This run uses the ASAP7 PDK with modified .lib files. The gates' delay, capacitance and power values were changed, so the results differ from those of the original ASAP7. The other PDK files (.lef, .gds, wire RC) are unchanged.

<file path="src/rtl/reg_wb_if.sv">
// Writeback-stage bus: exe/mem result inputs, register-file write port and pending mask.
// Optional forwarding lookup ports exist only when WB_BYPASS_EN is defined.
interface reg_wb_if;
    logic        exe_valid;
    logic [3:0]  exe_idx;
    logic [31:0] exe_data;
    logic        exe_ready;
    logic        mem_valid;
    logic [3:0]  mem_idx;
    logic [31:0] mem_data;
    logic        reg_write;
    logic [3:0]  wr_idx;
    logic [31:0] wr_data;
    logic [15:0] pend_mask;
`ifdef WB_BYPASS_EN
    logic [3:0]  fwd_idx1;
    logic [3:0]  fwd_idx2;
    logic [3:0]  fwd_idx3;
    logic        fwd_hit1;
    logic        fwd_hit2;
    logic        fwd_hit3;
    logic [31:0] fwd_data1;
    logic [31:0] fwd_data2;
    logic [31:0] fwd_data3;
`endif

    modport master (
        output exe_valid, exe_idx, exe_data, mem_valid, mem_idx, mem_data,
        input  exe_ready, reg_write, wr_idx, wr_data, pend_mask
`ifdef WB_BYPASS_EN
        ,
        output fwd_idx1, fwd_idx2, fwd_idx3,
        input  fwd_hit1, fwd_hit2, fwd_hit3, fwd_data1, fwd_data2, fwd_data3
`endif
    );

    modport slave (
        input  exe_valid, exe_idx, exe_data, mem_valid, mem_idx, mem_data,
        output exe_ready, reg_write, wr_idx, wr_data, pend_mask
`ifdef WB_BYPASS_EN
        ,
        input  fwd_idx1, fwd_idx2, fwd_idx3,
        output fwd_hit1, fwd_hit2, fwd_hit3, fwd_data1, fwd_data2, fwd_data3
`endif
    );
endinterface

</file>
<file path="src/rtl/reg_wb_stage.sv">
// Writeback stage: arbitrates mem/exe results onto the register-file write port, queueing exe.
// Define WB_BYPASS_EN to add three combinational forwarding lookups against pending writes.
module reg_wb_stage #(
    parameter int DEPTH = 2
) (
    input  logic     clk,
    input  logic     rst,
    reg_wb_if.slave  bus
);
    localparam int PTR_W = $clog2(DEPTH);
    localparam int CNT_W = $clog2(DEPTH + 1);
    localparam logic [PTR_W-1:0] PTR_LAST = PTR_W'(DEPTH - 1);

    logic [3:0]       fifo_idx_q  [DEPTH];
    logic [31:0]      fifo_data_q [DEPTH];
    logic [DEPTH-1:0] vld_q;
    logic [PTR_W-1:0] rd_ptr_q, rd_ptr_d;
    logic [PTR_W-1:0] wr_ptr_q, wr_ptr_d;
    logic [CNT_W-1:0] count_q, count_d;
    logic             reg_write_q, reg_write_d;
    logic [3:0]       wr_idx_q, wr_idx_d;
    logic [31:0]      wr_data_q, wr_data_d;

    logic exe_ready, exe_wr, mem_wr, fifo_ne, push, pop, bypass;

    // Results for r0 are accepted but never reach the FIFO or the write port.
    assign exe_ready = (count_q < CNT_W'(DEPTH));
    assign exe_wr    = bus.exe_valid && exe_ready && (bus.exe_idx != 4'd0);
    assign mem_wr    = bus.mem_valid && (bus.mem_idx != 4'd0);
    assign fifo_ne   = (count_q != '0);
    assign push      = exe_wr && (mem_wr || fifo_ne);
    assign pop       = !mem_wr && fifo_ne;
    assign bypass    = !mem_wr && !fifo_ne && exe_wr;

    always_comb begin
        reg_write_d = 1'b0;
        wr_idx_d    = wr_idx_q;
        wr_data_d   = wr_data_q;
        if (mem_wr) begin
            reg_write_d = 1'b1;
            wr_idx_d    = bus.mem_idx;
            wr_data_d   = bus.mem_data;
        end else if (pop) begin
            reg_write_d = 1'b1;
            wr_idx_d    = fifo_idx_q[rd_ptr_q];
            wr_data_d   = fifo_data_q[rd_ptr_q];
        end else if (bypass) begin
            reg_write_d = 1'b1;
            wr_idx_d    = bus.exe_idx;
            wr_data_d   = bus.exe_data;
        end
    end

    always_comb begin
        rd_ptr_d = rd_ptr_q;
        wr_ptr_d = wr_ptr_q;
        count_d  = count_q;
        if (pop)
            rd_ptr_d = (rd_ptr_q == PTR_LAST) ? '0 : rd_ptr_q + 1'b1;
        if (push)
            wr_ptr_d = (wr_ptr_q == PTR_LAST) ? '0 : wr_ptr_q + 1'b1;
        if (push && !pop)
            count_d = count_q + 1'b1;
        else if (pop && !push)
            count_d = count_q - 1'b1;
    end

    always_ff @(posedge clk) begin
        if (rst) begin
            reg_write_q <= 1'b0;
            wr_idx_q    <= 4'd0;
            wr_data_q   <= 32'd0;
            rd_ptr_q    <= '0;
            wr_ptr_q    <= '0;
            count_q     <= '0;
            vld_q       <= '0;
        end else begin
            reg_write_q <= reg_write_d;
            wr_idx_q    <= wr_idx_d;
            wr_data_q   <= wr_data_d;
            rd_ptr_q    <= rd_ptr_d;
            wr_ptr_q    <= wr_ptr_d;
            count_q     <= count_d;
            // Push and pop never share a slot: that needs an empty or a full FIFO.
            if (pop)
                vld_q[rd_ptr_q] <= 1'b0;
            if (push)
                vld_q[wr_ptr_q] <= 1'b1;
        end
    end

    always_ff @(posedge clk) begin
        if (push) begin
            fifo_idx_q[wr_ptr_q]  <= bus.exe_idx;
            fifo_data_q[wr_ptr_q] <= bus.exe_data;
        end
    end

    logic [15:0] slot_mask [DEPTH];
    logic [15:0] pend_mask;

    generate
        for (genvar gi = 0; gi < DEPTH; gi++) begin : g_slot
            assign slot_mask[gi] = vld_q[gi] ? (16'h0001 << fifo_idx_q[gi]) : 16'h0000;
        end
    endgenerate

    always_comb begin
        pend_mask = reg_write_q ? (16'h0001 << wr_idx_q) : 16'h0000;
        for (int k = 0; k < DEPTH; k++)
            pend_mask = pend_mask | slot_mask[k];
    end

    assign bus.exe_ready = exe_ready;
    assign bus.reg_write = reg_write_q;
    assign bus.wr_idx    = wr_idx_q;
    assign bus.wr_data   = wr_data_q;
    assign bus.pend_mask = pend_mask;

`ifdef WB_BYPASS_EN
    logic [3:0]  fwd_idx  [3];
    logic        fwd_hit  [3];
    logic [31:0] fwd_data [3];

    assign fwd_idx[0] = bus.fwd_idx1;
    assign fwd_idx[1] = bus.fwd_idx2;
    assign fwd_idx[2] = bus.fwd_idx3;

    generate
        for (genvar gi = 0; gi < 3; gi++) begin : g_fwd
            logic [PTR_W:0]   sum;
            logic [PTR_W-1:0] slot;

            // Scan oldest to youngest so the tail-most FIFO match overrides the write register.
            always_comb begin
                fwd_hit[gi]  = 1'b0;
                fwd_data[gi] = 32'd0;
                sum          = '0;
                slot         = '0;
                if (reg_write_q && (wr_idx_q == fwd_idx[gi])) begin
                    fwd_hit[gi]  = 1'b1;
                    fwd_data[gi] = wr_data_q;
                end
                for (int k = 0; k < DEPTH; k++) begin
                    sum = {1'b0, rd_ptr_q} + (PTR_W+1)'(k);
                    if (sum >= (PTR_W+1)'(DEPTH))
                        sum = sum - (PTR_W+1)'(DEPTH);
                    slot = sum[PTR_W-1:0];
                    if ((CNT_W'(k) < count_q) && (fifo_idx_q[slot] == fwd_idx[gi])) begin
                        fwd_hit[gi]  = 1'b1;
                        fwd_data[gi] = fifo_data_q[slot];
                    end
                end
                if (fwd_idx[gi] == 4'd0)
                    fwd_hit[gi] = 1'b0;
            end
        end
    endgenerate

    assign bus.fwd_hit1  = fwd_hit[0];
    assign bus.fwd_hit2  = fwd_hit[1];
    assign bus.fwd_hit3  = fwd_hit[2];
    assign bus.fwd_data1 = fwd_data[0];
    assign bus.fwd_data2 = fwd_data[1];
    assign bus.fwd_data3 = fwd_data[2];
`endif
endmodule

</file>
<file path="src/flat_wrapper.sv">
// flat-port wrapper written by rule: the top's interface ports become plain ports
module reg_wb_stage_flat 
#(
    parameter int DEPTH = 2
)
  (clk, rst, bus_exe_valid, bus_exe_idx, bus_exe_data, bus_mem_valid, bus_mem_idx, bus_mem_data, bus_exe_ready, bus_reg_write, bus_wr_idx, bus_wr_data, bus_pend_mask);
  reg_wb_if bus_i ();
  input  logic clk;
  input  logic rst;
  input wire logic [$bits(bus_i.exe_valid)-1:0] bus_exe_valid;
  input wire logic [$bits(bus_i.exe_idx)-1:0] bus_exe_idx;
  input wire logic [$bits(bus_i.exe_data)-1:0] bus_exe_data;
  input wire logic [$bits(bus_i.mem_valid)-1:0] bus_mem_valid;
  input wire logic [$bits(bus_i.mem_idx)-1:0] bus_mem_idx;
  input wire logic [$bits(bus_i.mem_data)-1:0] bus_mem_data;
  output wire logic [$bits(bus_i.exe_ready)-1:0] bus_exe_ready;
  output wire logic [$bits(bus_i.reg_write)-1:0] bus_reg_write;
  output wire logic [$bits(bus_i.wr_idx)-1:0] bus_wr_idx;
  output wire logic [$bits(bus_i.wr_data)-1:0] bus_wr_data;
  output wire logic [$bits(bus_i.pend_mask)-1:0] bus_pend_mask;
  assign bus_i.exe_valid = bus_exe_valid;
  assign bus_i.exe_idx = bus_exe_idx;
  assign bus_i.exe_data = bus_exe_data;
  assign bus_i.mem_valid = bus_mem_valid;
  assign bus_i.mem_idx = bus_mem_idx;
  assign bus_i.mem_data = bus_mem_data;
  assign bus_exe_ready = bus_i.exe_ready;
  assign bus_reg_write = bus_i.reg_write;
  assign bus_wr_idx = bus_i.wr_idx;
  assign bus_wr_data = bus_i.wr_data;
  assign bus_pend_mask = bus_i.pend_mask;
  reg_wb_stage #(.DEPTH(DEPTH)) u_core (.clk(clk), .rst(rst), .bus(bus_i));
endmodule
</file>
<file path="config.mk">
export PLATFORM = asap7
export DESIGN_NAME = reg_wb_stage_flat
export DESIGN_NICKNAME = d
export VERILOG_FILES = /design/src/rtl/reg_wb_if.sv /design/src/rtl/reg_wb_stage.sv /design/src/flat_wrapper.sv
export SDC_FILE = /design/constraint.sdc
export NUM_CORES = 1
export LEC_CHECK = 0
export BUFFER_PORTS_ARGS = -buffer_cell BUFx2_ASAP7_75t_R
export CORE_MARGIN = 1.2
export CORE_UTILIZATION = 26
export CORNER = WC
export CTS_BUF_LIST = BUFx16f_ASAP7_75t_R
export DETAILED_ROUTE_END_ITERATION = 12
export PLACE_DENSITY_LB_ADDON = 0.05
export SLEW_MARGIN = 10
export SYNTH_ARGS = -nofsm -noshare
export SYNTH_HDL_FRONTEND = slang
export SYNTH_SLANG_ARGS = --single-unit
export WC_NLDM_LIB_FILES = /design/modified/asap7sc7p5t_AO_RVT_SS_nldm_211120.lib /design/modified/asap7sc7p5t_INVBUF_RVT_SS_nldm_220122.lib /design/modified/asap7sc7p5t_OA_RVT_SS_nldm_211120.lib /design/modified/asap7sc7p5t_SIMPLE_RVT_SS_nldm_211120.lib /design/modified/asap7sc7p5t_SEQ_RVT_SS_nldm_220123.lib
</file>
<file path="constraint.sdc">
# times in ps, capacitances in fF
create_clock -name clk -period 710 [get_ports clk]
set_input_delay 71 -clock clk [delete_from_list [all_inputs] [get_ports clk]]
set_output_delay 71 -clock clk [all_outputs]
set_load 3 [all_outputs]
</file>
<file path="asap7_excerpts/config.mk">
# From asap7/config.mk (excerpt)
# The design's config.mk overrides what is set with ?=.
export DONT_USE_CELLS          = *x1p*_ASAP7* *xp*_ASAP7*
export DONT_USE_CELLS          += SDF* ICG*
export IO_PLACER_H             ?= M4
export IO_PLACER_V             ?= M5
export MIN_ROUTING_LAYER       ?= M2
export MIN_CLK_ROUTING_LAYER   ?= M4
export MAX_ROUTING_LAYER       ?= M7
</file>
<file path="asap7_excerpts/tech.lef">
# From asap7/lef/asap7_tech_1x_201209.lef (excerpt)
LAYER M1
  TYPE ROUTING ;
  DIRECTION VERTICAL ;
  PITCH 0.036 ;
  WIDTH 0.018 ;
END M1
LAYER M2
  TYPE ROUTING ;
  DIRECTION HORIZONTAL ;
  WIDTH 0.018 ;
  PITCH 0.045 0.036 ;
END M2
LAYER M3
  TYPE ROUTING ;
  DIRECTION VERTICAL ;
  PITCH 0.036 ;
  WIDTH 0.018 ;
END M3
LAYER M4
  TYPE ROUTING ;
  DIRECTION HORIZONTAL ;
  PITCH 0.048 ;
  WIDTH 0.024 ;
END M4
LAYER M5
  TYPE ROUTING ;
  DIRECTION VERTICAL ;
  PITCH 0.048 ;
  WIDTH 0.024 ;
END M5
LAYER M6
  TYPE ROUTING ;
  DIRECTION HORIZONTAL ;
  PITCH 0.064 ;
  WIDTH 0.032 ;
END M6
LAYER M7
  TYPE ROUTING ;
  DIRECTION VERTICAL ;
  PITCH 0.064 ;
  WIDTH 0.032 ;
  TYPE ROUTING ;
  DIRECTION VERTICAL ;
END M7
# From asap7/lef/asap7sc7p5t_28_R_1x_220121a.lef (excerpt)
SITE asap7sc7p5t
  CLASS CORE ;
  SIZE 0.054 BY 0.270 ;
END asap7sc7p5t
</file>
<file path="asap7_excerpts/setRC.tcl">
# From asap7/setRC.tcl (excerpt)
# Resistance in kohm and capacitance in fF, per um of wire. Final timing uses extracted values instead.
set_layer_rc -layer M2 -resistance 4.62311E-02 -capacitance 1.84542E-01
set_layer_rc -layer M3 -resistance 3.63251E-02 -capacitance 1.53955E-01
set_layer_rc -layer M4 -resistance 2.03083E-02 -capacitance 1.89434E-01
set_layer_rc -layer M5 -resistance 1.93005E-02 -capacitance 1.71593E-01
set_layer_rc -layer M6 -resistance 1.18619E-02 -capacitance 1.76146E-01
set_layer_rc -layer M7 -resistance 1.25311E-02 -capacitance 1.47030E-01
set_wire_rc -signal -resistance 3.23151E-02 -capacitance 1.73323E-01
set_wire_rc -clock -resistance 5.13971E-02 -capacitance 1.44549E-01
</file>
<file path="asap7_excerpts/modified/cells.lib">
/* Modified .lib (not the original ASAP7 values) */
/* An excerpt, not the whole library; the values are the modified ones that the flow read. It holds,
   for a selection of cell families, the type with the most instances after synthesis of run 1. Some
   cells of the worst setup path after synthesis of run 1 are included. Delay tables are given for
   some arcs of that path, cut to the rows and columns near its slews and loads. Where several
   tables fit an arc's edges, the slowest sets its delay; tables that set no delay on this path are
   left out. The other tables are samples, cut to their first index points. All files have the units
   and conditions of the first. Other cells, attributes and tables are omitted. */
/* /design/modified/asap7sc7p5t_AO_RVT_SS_nldm_211120.lib (modified) */
library (asap7sc7p5t_AO_RVT_SS_nldm_211120) {
  delay_model : table_lookup;
  capacitive_load_unit (1,ff);
  leakage_power_unit : "1pW";
  time_unit : "1ps";
  voltage_unit : "1V";
  nom_voltage : 0.63;
  lu_table_template (delay_template_7x7_x1) {
    variable_1 : input_net_transition;
    variable_2 : total_output_net_capacitance;
  }
  power_lut_template (power_template_7x7_x1) {
    variable_1 : input_transition_time;
    variable_2 : total_output_net_capacitance;
  }
  cell (AO21x1_ASAP7_75t_R) {
    area : 0.08748;
    leakage_power () {
      value : 2473.13;
    }
    pin (Y) {
      direction : output;
      function : "(A1 * A2) + (B)";
      max_capacitance : 46.08;
      internal_power () {
        related_pin : "B";
        when : "(!A1 * !A2)";
        rise_power (power_template_7x7_x1) {
          index_1 ("5, 10");
          index_2 ("0.72, 1.44");
          values ( \
            "0.0487148, 0.0503128", \
            "0.0473037, 0.0489636" \
          );
        }
      }
    }
    pin (A1) {
      direction : input;
      capacitance : 0.560812;
    }
    pin (A2) {
      direction : input;
      capacitance : 0.575795;
    }
    pin (B) {
      direction : input;
      capacitance : 0.576764;
    }
  }
  cell (AO32x1_ASAP7_75t_R) {
    area : 0.11664;
    pin (Y) {
      direction : output;
      function : "(A1 * A2 * A3) + (B1 * B2)";
      max_capacitance : 46.08;
      timing () {
        related_pin : "A3";
        timing_sense : positive_unate;
        timing_type : combinational;
        when : "(A1 * A2 * B1 * !B2)";
        cell_fall (delay_template_7x7_x1) {
          index_1 ("40, 80, 160");
          index_2 ("0.72, 1.44, 2.88");
          values ( \
            "97.9123, 107.607, 123.653", \
            "114.938, 124.843, 140.849", \
            "139.434, 149.915, 166.81" \
          );
        }
      }
    }
    pin (A1) {
      direction : input;
      capacitance : 0.509006;
    }
    pin (A2) {
      direction : input;
      capacitance : 0.417311;
    }
    pin (A3) {
      direction : input;
      capacitance : 0.469958;
    }
    pin (B1) {
      direction : input;
      capacitance : 0.452777;
    }
    pin (B2) {
      direction : input;
      capacitance : 0.406672;
    }
  }
  cell (AOI21x1_ASAP7_75t_R) {
    area : 0.11664;
    pin (Y) {
      direction : output;
      function : "(!A1 * !B) + (!A2 * !B)";
      max_capacitance : 23.04;
      timing () {
        related_pin : "A2";
        timing_sense : negative_unate;
        timing_type : combinational;
        cell_rise (delay_template_7x7_x1) {
          index_1 ("10, 20, 40, 80");
          index_2 ("0.36, 0.72");
          values ( \
            "25.4507, 29.7452", \
            "30.0559, 34.4444", \
            "36.5292, 41.801", \
            "45.1682, 51.757" \
          );
        }
      }
    }
    pin (A1) {
      direction : input;
      capacitance : 1.1221;
    }
    pin (A2) {
      direction : input;
      capacitance : 0.965034;
    }
    pin (B) {
      direction : input;
      capacitance : 1.16232;
    }
  }
}
/* /design/modified/asap7sc7p5t_INVBUF_RVT_SS_nldm_220122.lib (modified) */
library (asap7sc7p5t_INVBUF_RVT_SS_nldm_211120) {
  lu_table_template (delay_template_7x7_x1) {
    variable_1 : input_net_transition;
    variable_2 : total_output_net_capacitance;
  }
  cell (BUFx2_ASAP7_75t_R) {
    area : 0.0729;
    leakage_power () {
      value : 3960.39;
    }
    pin (Y) {
      direction : output;
      function : "A";
      max_capacitance : 92.16;
      timing () {
        related_pin : "A";
        timing_sense : positive_unate;
        timing_type : combinational;
        cell_rise (delay_template_7x7_x1) {
          index_1 ("40, 80");
          index_2 ("2.88, 5.76, 11.52");
          values ( \
            "45.7755, 56.3251, 76.6059", \
            "57.0468, 67.7346, 88.1583" \
          );
        }
      }
    }
    pin (A) {
      direction : input;
      capacitance : 0.52676;
    }
  }
  cell (INVx1_ASAP7_75t_R) {
    area : 0.04374;
    leakage_power () {
      value : 883.947;
    }
    pin (Y) {
      direction : output;
      function : "!A";
      max_capacitance : 46.08;
      timing () {
        related_pin : "A";
        timing_sense : negative_unate;
        timing_type : combinational;
        cell_rise (delay_template_7x7_x1) {
          index_1 ("5, 10");
          index_2 ("0.72, 1.44, 2.88");
          values ( \
            "11.4264, 16.8168, 27.4605", \
            "13.4613, 18.8889, 29.5448" \
          );
        }
      }
    }
    pin (A) {
      direction : input;
      capacitance : 0.532465;
    }
  }
}
/* /design/modified/asap7sc7p5t_OA_RVT_SS_nldm_211120.lib (modified) */
library (asap7sc7p5t_OA_RVT_SS_nldm_211120) {
  lu_table_template (delay_template_7x7_x1) {
    variable_1 : input_net_transition;
    variable_2 : total_output_net_capacitance;
  }
  cell (OA21x2_ASAP7_75t_R) {
    area : 0.10206;
    leakage_power () {
      value : 3968.13;
    }
    pin (Y) {
      direction : output;
      function : "(A1 * B) + (A2 * B)";
      max_capacitance : 92.16;
      timing () {
        related_pin : "A1";
        timing_sense : positive_unate;
        timing_type : combinational;
        cell_rise (delay_template_7x7_x1) {
          index_1 ("5, 10");
          index_2 ("1.44, 2.88");
          values ( \
            "33.821, 40.3194", \
            "35.5358, 42.0432" \
          );
        }
      }
    }
    pin (A1) {
      direction : input;
      capacitance : 0.400144;
    }
    pin (A2) {
      direction : input;
      capacitance : 0.423481;
    }
    pin (B) {
      direction : input;
      capacitance : 0.414654;
    }
  }
}
/* /design/modified/asap7sc7p5t_SIMPLE_RVT_SS_nldm_211120.lib (modified) */
library (asap7sc7p5t_SIMPLE_RVT_SS_nldm_211120) {
  lu_table_template (delay_template_7x7_x1) {
    variable_1 : input_net_transition;
    variable_2 : total_output_net_capacitance;
  }
  power_lut_template (power_template_7x7_x1) {
    variable_1 : input_transition_time;
    variable_2 : total_output_net_capacitance;
  }
  cell (AND4x1_ASAP7_75t_R) {
    area : 0.10206;
    leakage_power () {
      value : 1895.26;
    }
    pin (Y) {
      direction : output;
      function : "(A * B * C * D)";
      max_capacitance : 46.08;
      timing () {
        related_pin : "A";
        timing_sense : positive_unate;
        timing_type : combinational;
        cell_rise (delay_template_7x7_x1) {
          index_1 ("5, 10");
          index_2 ("0.72, 1.44, 2.88");
          values ( \
            "56.0313, 65.347, 81.1555", \
            "57.5163, 66.7989, 82.4894" \
          );
        }
      }
      internal_power () {
        related_pin : "D";
        rise_power (power_template_7x7_x1) {
          index_1 ("5, 10, 20");
          index_2 ("0.72, 1.44, 2.88");
          values ( \
            "0.045061, 0.0463081, 0.0479313", \
            "0.0440446, 0.0451741, 0.0468244", \
            "0.0425187, 0.043666, 0.0452627" \
          );
        }
      }
    }
    pin (A) {
      direction : input;
      capacitance : 0.519877;
    }
    pin (B) {
      direction : input;
      capacitance : 0.480285;
    }
    pin (C) {
      direction : input;
      capacitance : 0.47687;
    }
    pin (D) {
      direction : input;
      capacitance : 0.494892;
    }
  }
  cell (NAND2x1_ASAP7_75t_R) {
    area : 0.08748;
    leakage_power () {
      value : 1397.26;
    }
    pin (Y) {
      direction : output;
      function : "(!A) + (!B)";
      max_capacitance : 46.08;
      timing () {
        related_pin : "B";
        timing_sense : negative_unate;
        timing_type : combinational;
        cell_rise (delay_template_7x7_x1) {
          index_1 ("40, 80, 160");
          index_2 ("0.72, 1.44, 2.88");
          values ( \
            "27.0334, 34.3836, 45.8903", \
            "36.0045, 45.9953, 61.5718", \
            "48.2881, 62.0986, 83.694" \
          );
        }
      }
    }
    pin (A) {
      direction : input;
      capacitance : 0.813911;
    }
    pin (B) {
      direction : input;
      capacitance : 0.813511;
    }
  }
  cell (NOR2x1_ASAP7_75t_R) {
    area : 0.08748;
    leakage_power () {
      value : 1704.19;
    }
    pin (Y) {
      direction : output;
      function : "(!A * !B)";
      max_capacitance : 46.08;
      timing () {
        related_pin : "B";
        timing_sense : negative_unate;
        timing_type : combinational;
        cell_fall (delay_template_7x7_x1) {
          index_1 ("80, 160");
          index_2 ("0.72, 1.44");
          values ( \
            "49.9301, 63.0451", \
            "68.8053, 86.6944" \
          );
        }
      }
    }
    pin (A) {
      direction : input;
      capacitance : 1.00602;
    }
    pin (B) {
      direction : input;
      capacitance : 1.02255;
    }
  }
  cell (OR3x1_ASAP7_75t_R) {
    area : 0.08748;
    leakage_power () {
      value : 2739.97;
    }
    pin (Y) {
      direction : output;
      function : "(A) + (B) + (C)";
      max_capacitance : 46.08;
      timing () {
        related_pin : "A";
        timing_sense : positive_unate;
        timing_type : combinational;
        cell_rise (delay_template_7x7_x1) {
          index_1 ("5, 10");
          index_2 ("0.72, 1.44");
          values ( \
            "36.1915, 45.3601", \
            "39.4725, 48.6862" \
          );
        }
      }
    }
    pin (A) {
      direction : input;
      capacitance : 0.620572;
    }
    pin (B) {
      direction : input;
      capacitance : 0.57732;
    }
    pin (C) {
      direction : input;
      capacitance : 0.577909;
    }
  }
  cell (XNOR2x2_ASAP7_75t_R) {
    area : 0.16038;
    leakage_power () {
      value : 4755.94;
    }
    pin (Y) {
      direction : output;
      function : "(A * B) + (!A * !B)";
      max_capacitance : 92.16;
      timing () {
        related_pin : "A";
        timing_sense : positive_unate;
        timing_type : combinational;
        when : "B";
        cell_rise (delay_template_7x7_x1) {
          index_1 ("5, 10, 20");
          index_2 ("1.44, 2.88, 5.76");
          values ( \
            "36.7375, 43.5174, 55.232", \
            "38.2622, 45.0445, 56.7601", \
            "41.2671, 48.037, 59.7563" \
          );
        }
      }
    }
    pin (A) {
      direction : input;
      capacitance : 0.974366;
    }
    pin (B) {
      direction : input;
      capacitance : 0.927494;
    }
  }
}
/* /design/modified/asap7sc7p5t_SEQ_RVT_SS_nldm_220123.lib (modified) */
library (asap7sc7p5t_SEQ_RVT_SS_nldm_220123) {
  lu_table_template (delay_template_7x7) {
    variable_1 : input_net_transition;
    variable_2 : total_output_net_capacitance;
  }
  power_lut_template (passive_power_template_7x1) {
    variable_1 : input_transition_time;
  }
  cell (DFFHQNx1_ASAP7_75t_R) {
    area : 0.2916;
    leakage_power () {
      value : 5257.56;
    }
    pin (QN) {
      direction : output;
      function : "IQN";
      max_capacitance : 46.08;
      timing () {
        related_pin : "CLK";
        timing_sense : non_unate;
        timing_type : rising_edge;
        cell_fall (delay_template_7x7) {
          index_1 ("5, 10, 20");
          index_2 ("2.88, 5.76, 11.52, 23.04");
          values ( \
            "134.591, 162.96, 209.446, 294.49", \
            "137.305, 165.682, 212.161, 297.192", \
            "142.683, 171.071, 217.468, 302.585" \
          );
        }
      }
    }
    pin (CLK) {
      direction : input;
      capacitance : 0.428772;
      internal_power () {
        when : "(!D * !QN)";
        fall_power (passive_power_template_7x1) {
          index_1 ("5, 10");
          values ( \
            "0.315911, 0.314439" \
          );
        }
      }
    }
    pin (D) {
      direction : input;
      capacitance : 0.503737;
    }
    ff (IQN,IQNN) {
      clocked_on : "CLK";
      next_state : "!D";
    }
  }
}
</file>
# results with the modified .lib
Word-level counts from Yosys, hierarchy flattened
Memories as Yosys holds them, arrays and structs flattened. A register that Yosys moved wholly into a read port is not among the register bits.
Cells that the tools add are included.
Word-level totals
  flip-flop bits (word level): 43
  bits in writable memories: 72
  input port bits: 76
  output and inout bits: 54
  logic and storage cells: 76
  memories: 2
Cells by class
  add/sub/neg operators: 4
  order comparisons: 5
  shift operators: 3
  mux-type cells: 29
  bitwise gates (word level): 5
  reductions and logical operators: 21
Memories
  u_core.fifo_data_q: depth 2, bits a word 32, read ports 1, clocked after Yosys merged registers in 1, write ports 1, RTL line reg_wb_stage.sv:15  | logic [31:0] fifo_data_q [DEPTH];
  u_core.fifo_idx_q: depth 2, bits a word 4, read ports 3, clocked after Yosys merged registers in 1, write ports 1, RTL line reg_wb_stage.sv:14  | logic [3:0] fifo_idx_q [DEPTH];
Operator list (count)
  $mux 32: 3
  $mux 16: 3
  $shl 1x4->16 const A: 3
  $or 16x16->16: 2
  $mux 1: 13
  $mux 4: 3
  $logic_and 1x1->1: 11
  $mux 2: 5
  $reduce_bool 4->1: 2
  $logic_not 1->1: 4
  $lt 1x2->1 const B: 2
  $reduce_bool 2->1: 2
  $reduce_bool 3->1: 1
  $add 1x1->1 const B: 2
  $add 2x1->2 const B: 1
  $and 2x2->2: 1
  $demux 1 s1: 2
  $ge 1x1->1 const B: 2
  $lt 2x2->1 const B: 1
  $not 2->2: 1
  $or 2x2->2: 1
  $sub 2x1->2 const B: 1
  $logic_or 1x1->1: 1

Logic depth before layout (Yosys ltp)
Gate-level depths: netlist of run 1.
  word-level depth: 10
  gate-level depth with buffers: 7
  mapped depth without buffers: 4

Worst setup path after synthesis of run 1
Ideal clock, no wire load.
  kind: reg-to-reg
  start: reg u_core.count_q[1]
  end: reg u_core.wr_data_q[0], in the netlist u_core.bus.wr_data[0]
  library setup time: 46.5 ps
  arrival time: 558.7 ps
  data required time: 663.5 ps
  slack: 104.8 ps
  cell stages (with the launch flop): 7
  buffers on the path: 2
  clock period less this slack: 605.2 ps
  path through: DFFHQNx1 -> NAND2x1 -> BUFx2 -> BUFx2 -> NOR2x1 -> AO32x1 -> AOI21x1
Between the ends
  word-level cells in the longest chain between the ends: 5
  elaborated cells between the ends (all ways): 11
  classes of those cells: order compare (1); mux (2); reduce/logical (8)
Ends and longest elaborated chain
  from (decl): RTL line reg_wb_stage.sv:19  | logic [CNT_W-1:0] count_q, count_d;
  from (signal assigned): RTL line reg_wb_stage.sv:83  | count_q <= count_d;
  $lt 2x2->1 or $reduce_bool 2->1 (tied branches): RTL line reg_wb_stage.sv:27, reg_wb_stage.sv:30
  $logic_and 1x1->1 or $logic_not 1->1 (tied branches): RTL line reg_wb_stage.sv:28, reg_wb_stage.sv:33
  $logic_and 1x1->1 (on tied branches): RTL line reg_wb_stage.sv:28, reg_wb_stage.sv:33
  $logic_and 1x1->1: RTL line reg_wb_stage.sv:33  | assign bypass = !mem_wr && !fifo_ne && exe_wr;
  $reduce_bool 3->1 (no line)
  to (signal assigned): RTL line reg_wb_stage.sv:80  | wr_data_q <= wr_data_d;
  to (decl): RTL line reg_wb_stage.sv:22  | logic [31:0] wr_data_q, wr_data_d;
Parallel ways exist; a longest one is shown, timed or not.
A chain may end at the register's enable or synchronous reset.

Use of the excerpt's cells after synthesis of run 1
Cells by type
  INVx1: count 145, area 6.342 um2
  DFFHQNx1: count 116, area 33.826 um2
  AO21x1: count 96, area 8.398 um2
  AND4x1: count 85, area 8.675 um2
  BUFx2: count 56, area 4.082 um2
  AO32x1: count 38, area 4.432 um2
  NOR2x1: count 37, area 3.237 um2
  AOI21x1: count 34, area 3.966 um2
  NAND2x1: count 10, area 0.875 um2
  OA21x2: count 9, area 0.919 um2
  OR3x1: count 4, area 0.350 um2
  XNOR2x2: count 2, area 0.321 um2
  other types (14): count 160, area 17.583 um2
  all cells: count 792, area 93.006 um2

Cell delays on the worst setup path before layout of run 1
Ideal clock, no wire load.
Start of the path
  kind: reg-to-reg
  launch clock arrival: 0.0 ps
Arc by arc
  DFFHQNx1: arc CLK -> QN, edge in and out rise -> fall, input slew 0.0 ps, load 6.67 fF, cell delay 167.5 ps
  NAND2x1: arc B -> Y, edge in and out fall -> rise, input slew 133.9 ps, load 1.99 fF, cell delay 64.3 ps
  BUFx2: arc A -> Y, edge in and out rise -> rise, input slew 75.5 ps, load 5.24 fF, cell delay 64.5 ps
  BUFx2: arc A -> Y, edge in and out rise -> rise, input slew 48.0 ps, load 10.23 fF, cell delay 74.4 ps
  NOR2x1: arc B -> Y, edge in and out rise -> fall, input slew 84.8 ps, load 0.47 fF, cell delay 46.3 ps
  AO32x1: arc A3 -> Y, edge in and out fall -> fall, input slew 45.2 ps, load 0.96 fF, cell delay 103.4 ps
  AOI21x1: arc A2 -> Y, edge in and out fall -> rise, input slew 38.7 ps, load 0.50 fF, cell delay 38.2 ps
End of the path
  arrival time: 558.7 ps
  data required time: 663.5 ps
  slack: 104.8 ps

# results with the modified .lib
==> metrics, run 1 <==
DP HPWL 1875 µm; DRT Pass-1 Iters 4; routed wire length per instance 2.643 µm; Fin Clk Skew 7.297 ps; M4 wire length 180 µm; vias in the first global route 7285; clock-pin slew on the worst setup and hold paths 17 ps; I/O pin total 130; most common cell after layout, fill and taps aside INVx1; Num CTS Buffers 17; global-route wire length before repair 4126 µm; die area 454.2 µm²; share of cells above drive strength 1 0.3062; hold depth 3; status finished clean; die span in x 21.31 µm; Synth Register Bits 116; Reg area 33.88 µm²; GPL Wtd Cong 0.5488; footprint of the multi-input gates 47.04 µm²; Gate Count Post-Synth 792; vias per std cell 7.402; pins over their slew limit 0; H-Tree Depth 4; critical-path maximum fanout 9; routed length on M3 1320 µm; Iteration-0 DRC Markers 175; CTS tree built; wirelength, routed 2765 µm; crit path DAT 613 ps; Cell Pwr Density 4238 nW/µm²; post-CTS resize count 0; most frequent cells in the layout INVx1, BUFx2, DFFHQNx1; worst vdd ir 0.001943 V; # diodes 0; RSZ-0062 raised after global routing no; leakage 2130 nW; Synth Net Count 868; Die Span Y 21.31 µm; crit start category register; Total Power 0.4659 mW; simple-gate share of the synthesized area 0.2135; Post-layout nets 971; post-synth top area cell DFFHQNx1; # DRC 0; Post-Syn Area 93.01 µm²; fin crit share 0.9640; Hold WC Path Type in2reg; Initial Utilization 0.2649; Adder-Cell Fraction of Synth Area 0; headroom to the max-slew limit 0.2003; number of I/O port buffers 129; largest net degree at the start of global routing 67; Req. time, crit path 639 ps; gr ovfl total 0; post-synth top area share 0.3637; XOR/XNOR share of the synthesized area 0.003449; Area Overhead vs Synth 18.18%; worst hold slack 52.74 ps; Fill cells 1700; Worst-Skew Late Latency 91 ps; Hold Vio Cnt, Final 0; Yosys warnings 1; endpoints failing setup 0; Routed Antenna Nets 0; crit path capture type primary output; Site Rows 69; max cap viols 0; compound-cell area share of the yosys netlist 0.2888; overall routing resource usage 0.07260; Tightest Pin Transition 255.9 ps; FF-to-FF path depth 5; fin crit period 684.4 ps; Util after Layout 0.3131; sequential share of the synthesized area 0.3637; hold_buf cts 0; top post-synthesis cells by area DFFHQNx1, AND4x1, AO21x1; Max Clk Rate 1.461 GHz; DRT M2 WL 1172 µm; syn avg cell area 0.1174 µm²; Sink Count 116; Via Count 7742; Core ar. 351.1 µm²; sum of negative setup slack 0 ps; Root Buffer Master BUFx16f; kind of critical path reg2out; synth unique cells 26; Clock Tree Buf Depth 2; largest family of logic cells by synthesized area compound AO/OA/AOI/OAI gates
-- area by class of cell --
| type | instances | area share |
|---|---|---|
| clock inverter | 14 | 0.007295 |
| sequential | 116 | 0.3083 |
| multi-input combinational | 456 | 0.4279 |
| inverter | 145 | 0.05810 |
| timing repair buffer | 159 | 0.1093 |
| tap | 138 | 0.03661 |
| clock buffer | 18 | 0.05253 |
-- flip-flops by register name, summed over array words and instances (netlist names), named ones only --
| signal | count |
|---|---|
| u_core.wr_ptr_q | 1 |
| u_core.bus.reg_write | 1 |
| u_core.count_q | 2 |
| u_core.bus.wr_idx | 4 |
| u_core.fifo_idx_q | 8 |
| u_core.bus.wr_data | 32 |
| u_core.fifo_data_q | 64 |
| u_core.vld_q | 2 |
| u_core.rd_ptr_q | 1 |
-- power breakdown --
part           switching (mW)  total, mW  internal [mW]  leakage [nW]
Combinational          0.0769      0.125         0.0467          1280
Sequential             0.0209      0.169          0.147           572
Clock                  0.0737      0.172         0.0981           279
Total                   0.172      0.466          0.292          2130
-- final timing paths --
check,from,endpoint,slack [ps]
worst max-delay path,u_core.fifo_idx_q[0][0],bus_pend_mask[15],26
worst min-delay path,bus_mem_idx[3],u_core.bus.wr_idx[3],53
worst max register to register,u_core.count_q[0],u_core.fifo_data_q[1][15],56
worst min register to register,u_core.fifo_data_q[1][30],u_core.fifo_data_q[1][30],160
-- metal layers --
layer / global-route usage / up-vias / share of wire
M1: - / 2981 / -
M2: 0.1657 / 4224 / 0.42
M3: 0.1460 / 435 / 0.48
M4: 0.02052 / 102 / 0.065
M5: 0.02080 / 0 / 0.033
M6: 0 / 0 / 0
M7: 0 / - / 0
-- through the flow --
| stage | worst slack, ps | std cells | instance area, µm² |
|---|---|---|---|
| floorplan | 104.8 | 792 | 93.01 |
| global placement | 58.58 | 1013 | 103.3 |
| detailed placement | 50.77 | 1013 | 103.3 |
| CTS | 3.745 | 1045 | 109.8 |
| global route | 3.816 | 1046 | 109.9 |
| finish | 25.58 | 1046 | 109.9 |
-- worst max-delay path, stage by stage, from the launching register on --
cell and delay (ps):
DFFHQNx1 180, NOR2x1 96, AO32x1 125, AO21x1 74, BUFx2 47
-- what timing repair did --
| action | CTS | global route |
|---|---|---|
| hold endpoints to repair | 0 | 0 |
| pin swaps | 1 | 1 |
| setup buffers | 0 | 1 |
| endpoints found under the setup margin | 2 | 2 |
-- synth_stat cells --
master / n
AND2x2: 47
AND3x1: 21
AND3x2: 1
AND4x1: 85
AO21x1: 96
AO21x2: 21
AO221x1: 36
AO32x1: 38
AOI21x1: 34
AOI221x1: 3
BUFx2: 56
BUFx3: 18
BUFx6f: 1
DFFHQNx1: 116
INVx1: 145
NAND2x1: 10
NAND3x1: 1
NAND3x2: 1
NOR2x1: 37
OA211x2: 6
OA21x2: 9
OA31x2: 2
OR3x1: 4
OR4x1: 1
OR4x2: 1
XNOR2x2: 2
-- kinds of logic after synthesis --
group | after synthesis
compound gates | 245
xor+xnor | 2
buf+inv | 220
flops | 116
simple gates | 209
Power figures use the tool's default switching activity.
==> run 2, diff against run 1 <==
--- a/config.mk
+++ b/config.mk
@@ -5,9 +5,12 @@
 export SDC_FILE = /design/constraint.sdc
 export NUM_CORES = 1
 export LEC_CHECK = 0
+export ABC_CLOCK_PERIOD_IN_PS = 710
 export BUFFER_PORTS_ARGS = -buffer_cell BUFx2_ASAP7_75t_R
+export CELL_PAD_IN_SITES_DETAIL_PLACEMENT = 1
+export CELL_PAD_IN_SITES_GLOBAL_PLACEMENT = 2
 export CORE_MARGIN = 1.2
-export CORE_UTILIZATION = 26
+export CORE_UTILIZATION = 36
 export CORNER = WC
 export CTS_BUF_LIST = BUFx16f_ASAP7_75t_R
 export DETAILED_ROUTE_END_ITERATION = 12
# results with the modified .lib
==> metrics, run 2 (synthesis results as in run 1) <==
vias per std cell 7.559; Via Count 7756; crit path max-delay cell type DFFHQNx1; overall routing resource usage 0.09162; most common cell after layout, fill and taps aside BUFx2; Buf+Inv Stages, Crit Path 2; Site Rows 58; kind of critical path reg2out; Hold Vio Cnt, Final 0; Routed Antenna Nets 0; Biggest register u_core.fifo_data_q; CP top delay family compound AO/OA/AOI/OAI gates; fin crit period 688.7 ps; status finished clean; I/O pin total 130; crit start category register; Initial Utilization 0.3716; Tightest Pin Transition 240.7 ps; number of I/O port buffers 129; Largest register FFs 64; Total Power 0.4771 mW; Iteration-0 DRC Markers 161; die span in x 18.47 µm; Root Buffer Master BUFx16f; die area 341.3 µm²; Worst-Skew Late Latency 92 ps; Hold Crit Start bus_mem_idx[3]; Num CTS Buffers 17; # diodes 0; Max Clk Rate 1.452 GHz; clock-pin slew on the worst setup and hold paths 17 ps; # DRC 0; hold depth 3; Place WS 30.62 ps; global-route wire length before repair 4027 µm; critical-path maximum fanout 8; share of cells above drive strength 1 0.3143; H-Tree Depth 4; FF-to-FF path depth 5; post-CTS resize count 0; Post-layout nets 973; largest net degree at the start of global routing 41; DP HPWL 1775 µm; max cap viols 0; R2R setup slack 64 ps; max incr delay on CP 133 ps; Finished Layout Cells 1026; r2r endpoint u_core.bus.wr_data[14]; Core ar. 250.3 µm²; routed wire length per instance 2.524 µm; pins over their slew limit 0; CTS tree built; Hold WC Path Type in2reg; RSZ-0062 raised after global routing yes; FF-to-FF Start u_core.count_q[0]; min setup slack post-route 21.32 ps; crit path DAT 618 ps; Area Overhead vs Synth 17.93%; worst vdd ir 0.002349 V; most frequent cells in the layout BUFx2, INVx1, DFFHQNx1; DRT Pass-1 Iters 4; Die Span Y 18.47 µm; Cell Pwr Density 4349 nW/µm²; endpoints failing setup 0; placed cells 993; crit path capture type primary output; GPL Wtd Cong 0.5358; sum of negative setup slack 0 ps; Fin Clk Skew 6.886 ps; headroom to the max-slew limit 0.2478; wirelength, routed 2590 µm; Sink Count 116; Hold EP u_core.bus.wr_idx[3]; vias in the first global route 7775; Clock Tree Buf Depth 2; gr ovfl total 0; leakage 2136 nW; fin crit share 0.9700; worst-path cell chain INVx1 -> NOR2x1 -> AO32x1 -> AO21x1 -> BUFx2; Req. time, crit path 639 ps
## run 2: cell count changes in the layout (fill, tap and decap cells not counted), moves of 2 or more
cell and delta:
BUFx2 +7, INVx1 -6, BUFx6f -4, INVx5 +3, BUFx3 -2
## run 2: metrics by stage
step | instance area, µm² | utilization | hold WS, ps
floorplan | 93.01 | - | 106.6
global route | 109.7 | 0.4382 | 47.67
global placement | 102.5 | 0.4095 | 140.8
detailed placement | 102.5 | 0.4095 | 141.2
finish | 109.7 | 0.4382 | 46.62
CTS | 109.6 | 0.4379 | 44.28
## run 2: layout make-up
| cell class | instances | area (µm²) |
|---|---|---|
| multi-input cells | 456 | 47.04 |
| fillers | 1673 | 140.6 |
| clock inverters | 13 | 1.021 |
| inverters | 145 | 6.386 |
| repair buffers | 161 | 11.88 |
| clock buffers | 19 | 6.094 |
| flip-flops and latches | 116 | 33.88 |
| well taps | 116 | 3.383 |
## run 2: how the worst max path moves through the flow
stage                                  startpoint                   endpoint  slack, ps  cells past startpoint
after floorplan                 u_core.count_q[1]      u_core.bus.wr_data[0]        105                      6
after global placement             bus_mem_idx[0]  u_core.fifo_data_q[1][29]         40                      6
after detailed placement           bus_mem_idx[0]   u_core.fifo_data_q[1][3]         31                      6
after CTS                 u_core.fifo_idx_q[1][0]          bus_pend_mask[15]         19                      4
after global routing      u_core.fifo_idx_q[1][3]           bus_pend_mask[5]       -0.2                      5
final                     u_core.fifo_idx_q[1][3]           bus_pend_mask[5]         21                      5
## run 2: repair_timing
action | CTS | global route
setup buffers | 0 | 1
setup endpoints to repair | 0 | 3
hold buffers | 0 | 0
hold endpoints to repair | 0 | 0
## run 2: worst min-delay path, stage by stage
cell	delay, ps
BUFx2	27
NAND2x1	22
AOI221x1	38
## run 2: where the power goes
group          leakage, nW  switching [mW]  total (mW)  internal [mW]
logic                 1260          0.0770       0.125         0.0465
registers              572          0.0205       0.168          0.147
clock network          302          0.0791       0.184          0.104
## run 2: layer usage
metal | vias to the layer above | share of wire | track usage | wire length [µm]
M1 | 2985 | - | - | -
M2 | 4252 | 0.39 | 0.1980 | 1018
M3 | 415 | 0.51 | 0.1948 | 1308
M4 | 104 | 0.065 | 0.02581 | 168
M5 | 0 | 0.036 | 0.02516 | 94
M6 | 0 | 0 | 0 | 0
M7 | - | 0 | 0 | 0
==> run 3, diff against run 2 <==
--- a/config.mk
+++ b/config.mk
@@ -12,7 +12,7 @@
 export CORE_MARGIN = 1.2
 export CORE_UTILIZATION = 36
 export CORNER = WC
-export CTS_BUF_LIST = BUFx16f_ASAP7_75t_R
+export CTS_BUF_LIST = BUFx8_ASAP7_75t_R
 export DETAILED_ROUTE_END_ITERATION = 12
 export PLACE_DENSITY_LB_ADDON = 0.05
 export SLEW_MARGIN = 10
# results with the modified .lib
==> metrics, run 3 (synthesis results as in run 1) <==
Area Overhead vs Synth 15.13%; DRT Pass-1 Iters 4; Site Rows 58; global-route wire length before repair 4006 µm; endpoints failing setup 0; Core ar. 250.3 µm²; die span in x 18.47 µm; routed wire length per instance 2.518 µm; switching share of power 0.3961; Req. time, crit path 639 ps; Routed Antenna Nets 0; Post-layout nets 974; GPL Wtd Cong 0.5358; Cell Pwr Density 3848 nW/µm²; M2 usage 0.1964; routed length on M3 1300 µm; Fin Clk Skew 6.183 ps; Finished Layout Cells 1027; Largest register FFs 64; grt peak-use layer M2; r2r endpoint u_core.bus.wr_data[5]; Sink Count 116; die area 341.3 µm²; CP top delay family compound AO/OA/AOI/OAI gates; Initial Utilization 0.3716; vias per std cell 7.534; M3 usage 0.1936; Die Span Y 18.47 µm; overall routing resource usage 0.09122; Psw 0.1632 mW; most common cell after layout, fill and taps aside BUFx2; fin crit period 698.4 ps; Tightest Pin Transition 235.6 ps; Num CTS Buffers 17; hold depth 3; largest net degree at the start of global routing 41; headroom to the max-slew limit 0.2638; clock-pin slew on the worst setup and hold paths 24 ps; crit path max-delay cell type DFFHQNx1; Via Count 7737; FF-to-FF path depth 5; crit path DAT 627 ps; RSZ-0062 raised after global routing yes; Iteration-0 DRC Markers 128; number of I/O port buffers 129; Total Power 0.4120 mW; Biggest register u_core.fifo_data_q; gr ovfl total 0; fin crit share 0.9836; Root Buffer Master BUFx8; crit path capture type primary output; worst-path cell chain INVx1 -> NOR2x1 -> AO32x1 -> AO21x1 -> BUFx2; Util after Layout 0.4278; share of cells above drive strength 1 0.3161; crit start category register; kind of critical path reg2out; R2R setup slack 66 ps; M4 wire length 177 µm; # DRC 0; most frequent cells in the layout BUFx2, INVx1, DFFHQNx1; Clock Tree Buf Depth 2; Hold WC Path Type in2reg; # diodes 0; H-Tree Depth 4; sequential group share of total power 0.406; FF-to-FF Start u_core.count_q[0]; Worst-Skew Late Latency 101 ps; Clk network pwr share 0.290; Hold EP u_core.bus.wr_idx[3]; DP HPWL 1775 µm; Logic pwr share 0.304; Hold Crit Start bus_mem_idx[3]; vias in the first global route 7753; max cap viols 0; GRT M4 Usage 0.02297; status finished clean; wirelength, routed 2586 µm; CTS tree built; critical-path maximum fanout 8; Max Clk Rate 1.432 GHz; Buf+Inv Stages, Crit Path 2; internal power 0.2468 mW; worst vdd ir 0.001367 V; max incr delay on CP 136 ps; pins over their slew limit 0; placed cells 993; Hold Vio Cnt, Final 0; I/O pin total 130; leakage 1991 nW; DRT M2 WL 1000 µm
## run 3: cell count changes in the layout (fill, tap and decap cells not counted), sizes merged
cell  delta
BUF      +1
## run 3: layer usage
metal  share of wire  vias up
M1                 -     2987
M2              0.39     4239
M3              0.50      403
M4             0.068      108
M5             0.041        0
M6                 0        0
M7                 0        -
## run 3: layout make-up
cell class              count  area [µm²]
inverters                 145       6.386
well taps                 116       3.383
flip-flops and latches    116       33.90
multi-input cells         456       47.04
fillers                  1689       143.2
clock inverters            13       1.079
repair buffers            162       11.97
clock buffers              19       3.324
## run 3: worst max-delay path by stage
stage,startpoint,endpoint,slack [ps],depth (start not counted)
detailed placement,bus_mem_idx[0],u_core.fifo_data_q[1][3],31,6
global placement,bus_mem_idx[0],u_core.fifo_data_q[1][29],40,6
global route,u_core.fifo_idx_q[1][3],bus_pend_mask[5],-13,5
floorplan,u_core.count_q[1],u_core.bus.wr_data[0],105,6
CTS,u_core.fifo_idx_q[0][1],bus_pend_mask[11],9,4
finish,u_core.fifo_idx_q[1][3],bus_pend_mask[7],12,5
## run 3: worst register-to-register path, stage delays in order, from the launching register on
cell and delay [ps]:
DFFHQNx1 158, NAND2x1 66, BUFx3 125, NOR2x1 81
AO32x1 123, AOI21x1 44
## run 3: power groups by stage
stage | sequential, mW | clock, mW | combinational, mW
floorplan | 0.167 | 0 | 0.100
CTS | 0.168 | 0.121 | 0.125
global placement | 0.170 | 0 | 0.122
global route | 0.170 | 0.126 | 0.134
detailed placement | 0.171 | 0 | 0.124
finish | 0.167 | 0.119 | 0.125
## run 3: repair_timing
item / CTS / global route
hold endpoints to repair: 0 / 0
resized for setup: 0 / 1
setup buffers: 0 / 2
hold buffers: 0 / 0
endpoints found under the setup margin: 0 / 6
## run 3: metrics by stage
stage	TNS (ps)	hold slack [ps]	instance area, µm²	setup WS, ps
4_1_cts	0	33.57	106.9	8.669
3_3_place_gp	0	140.8	102.5	40.50
5_1_grt	-20.45	33.44	107.1	-12.97
6_report	0	35.66	107.1	11.61
3_5_place_dp	0	141.2	102.5	30.62
2_1_floorplan	0	106.6	93.01	104.8
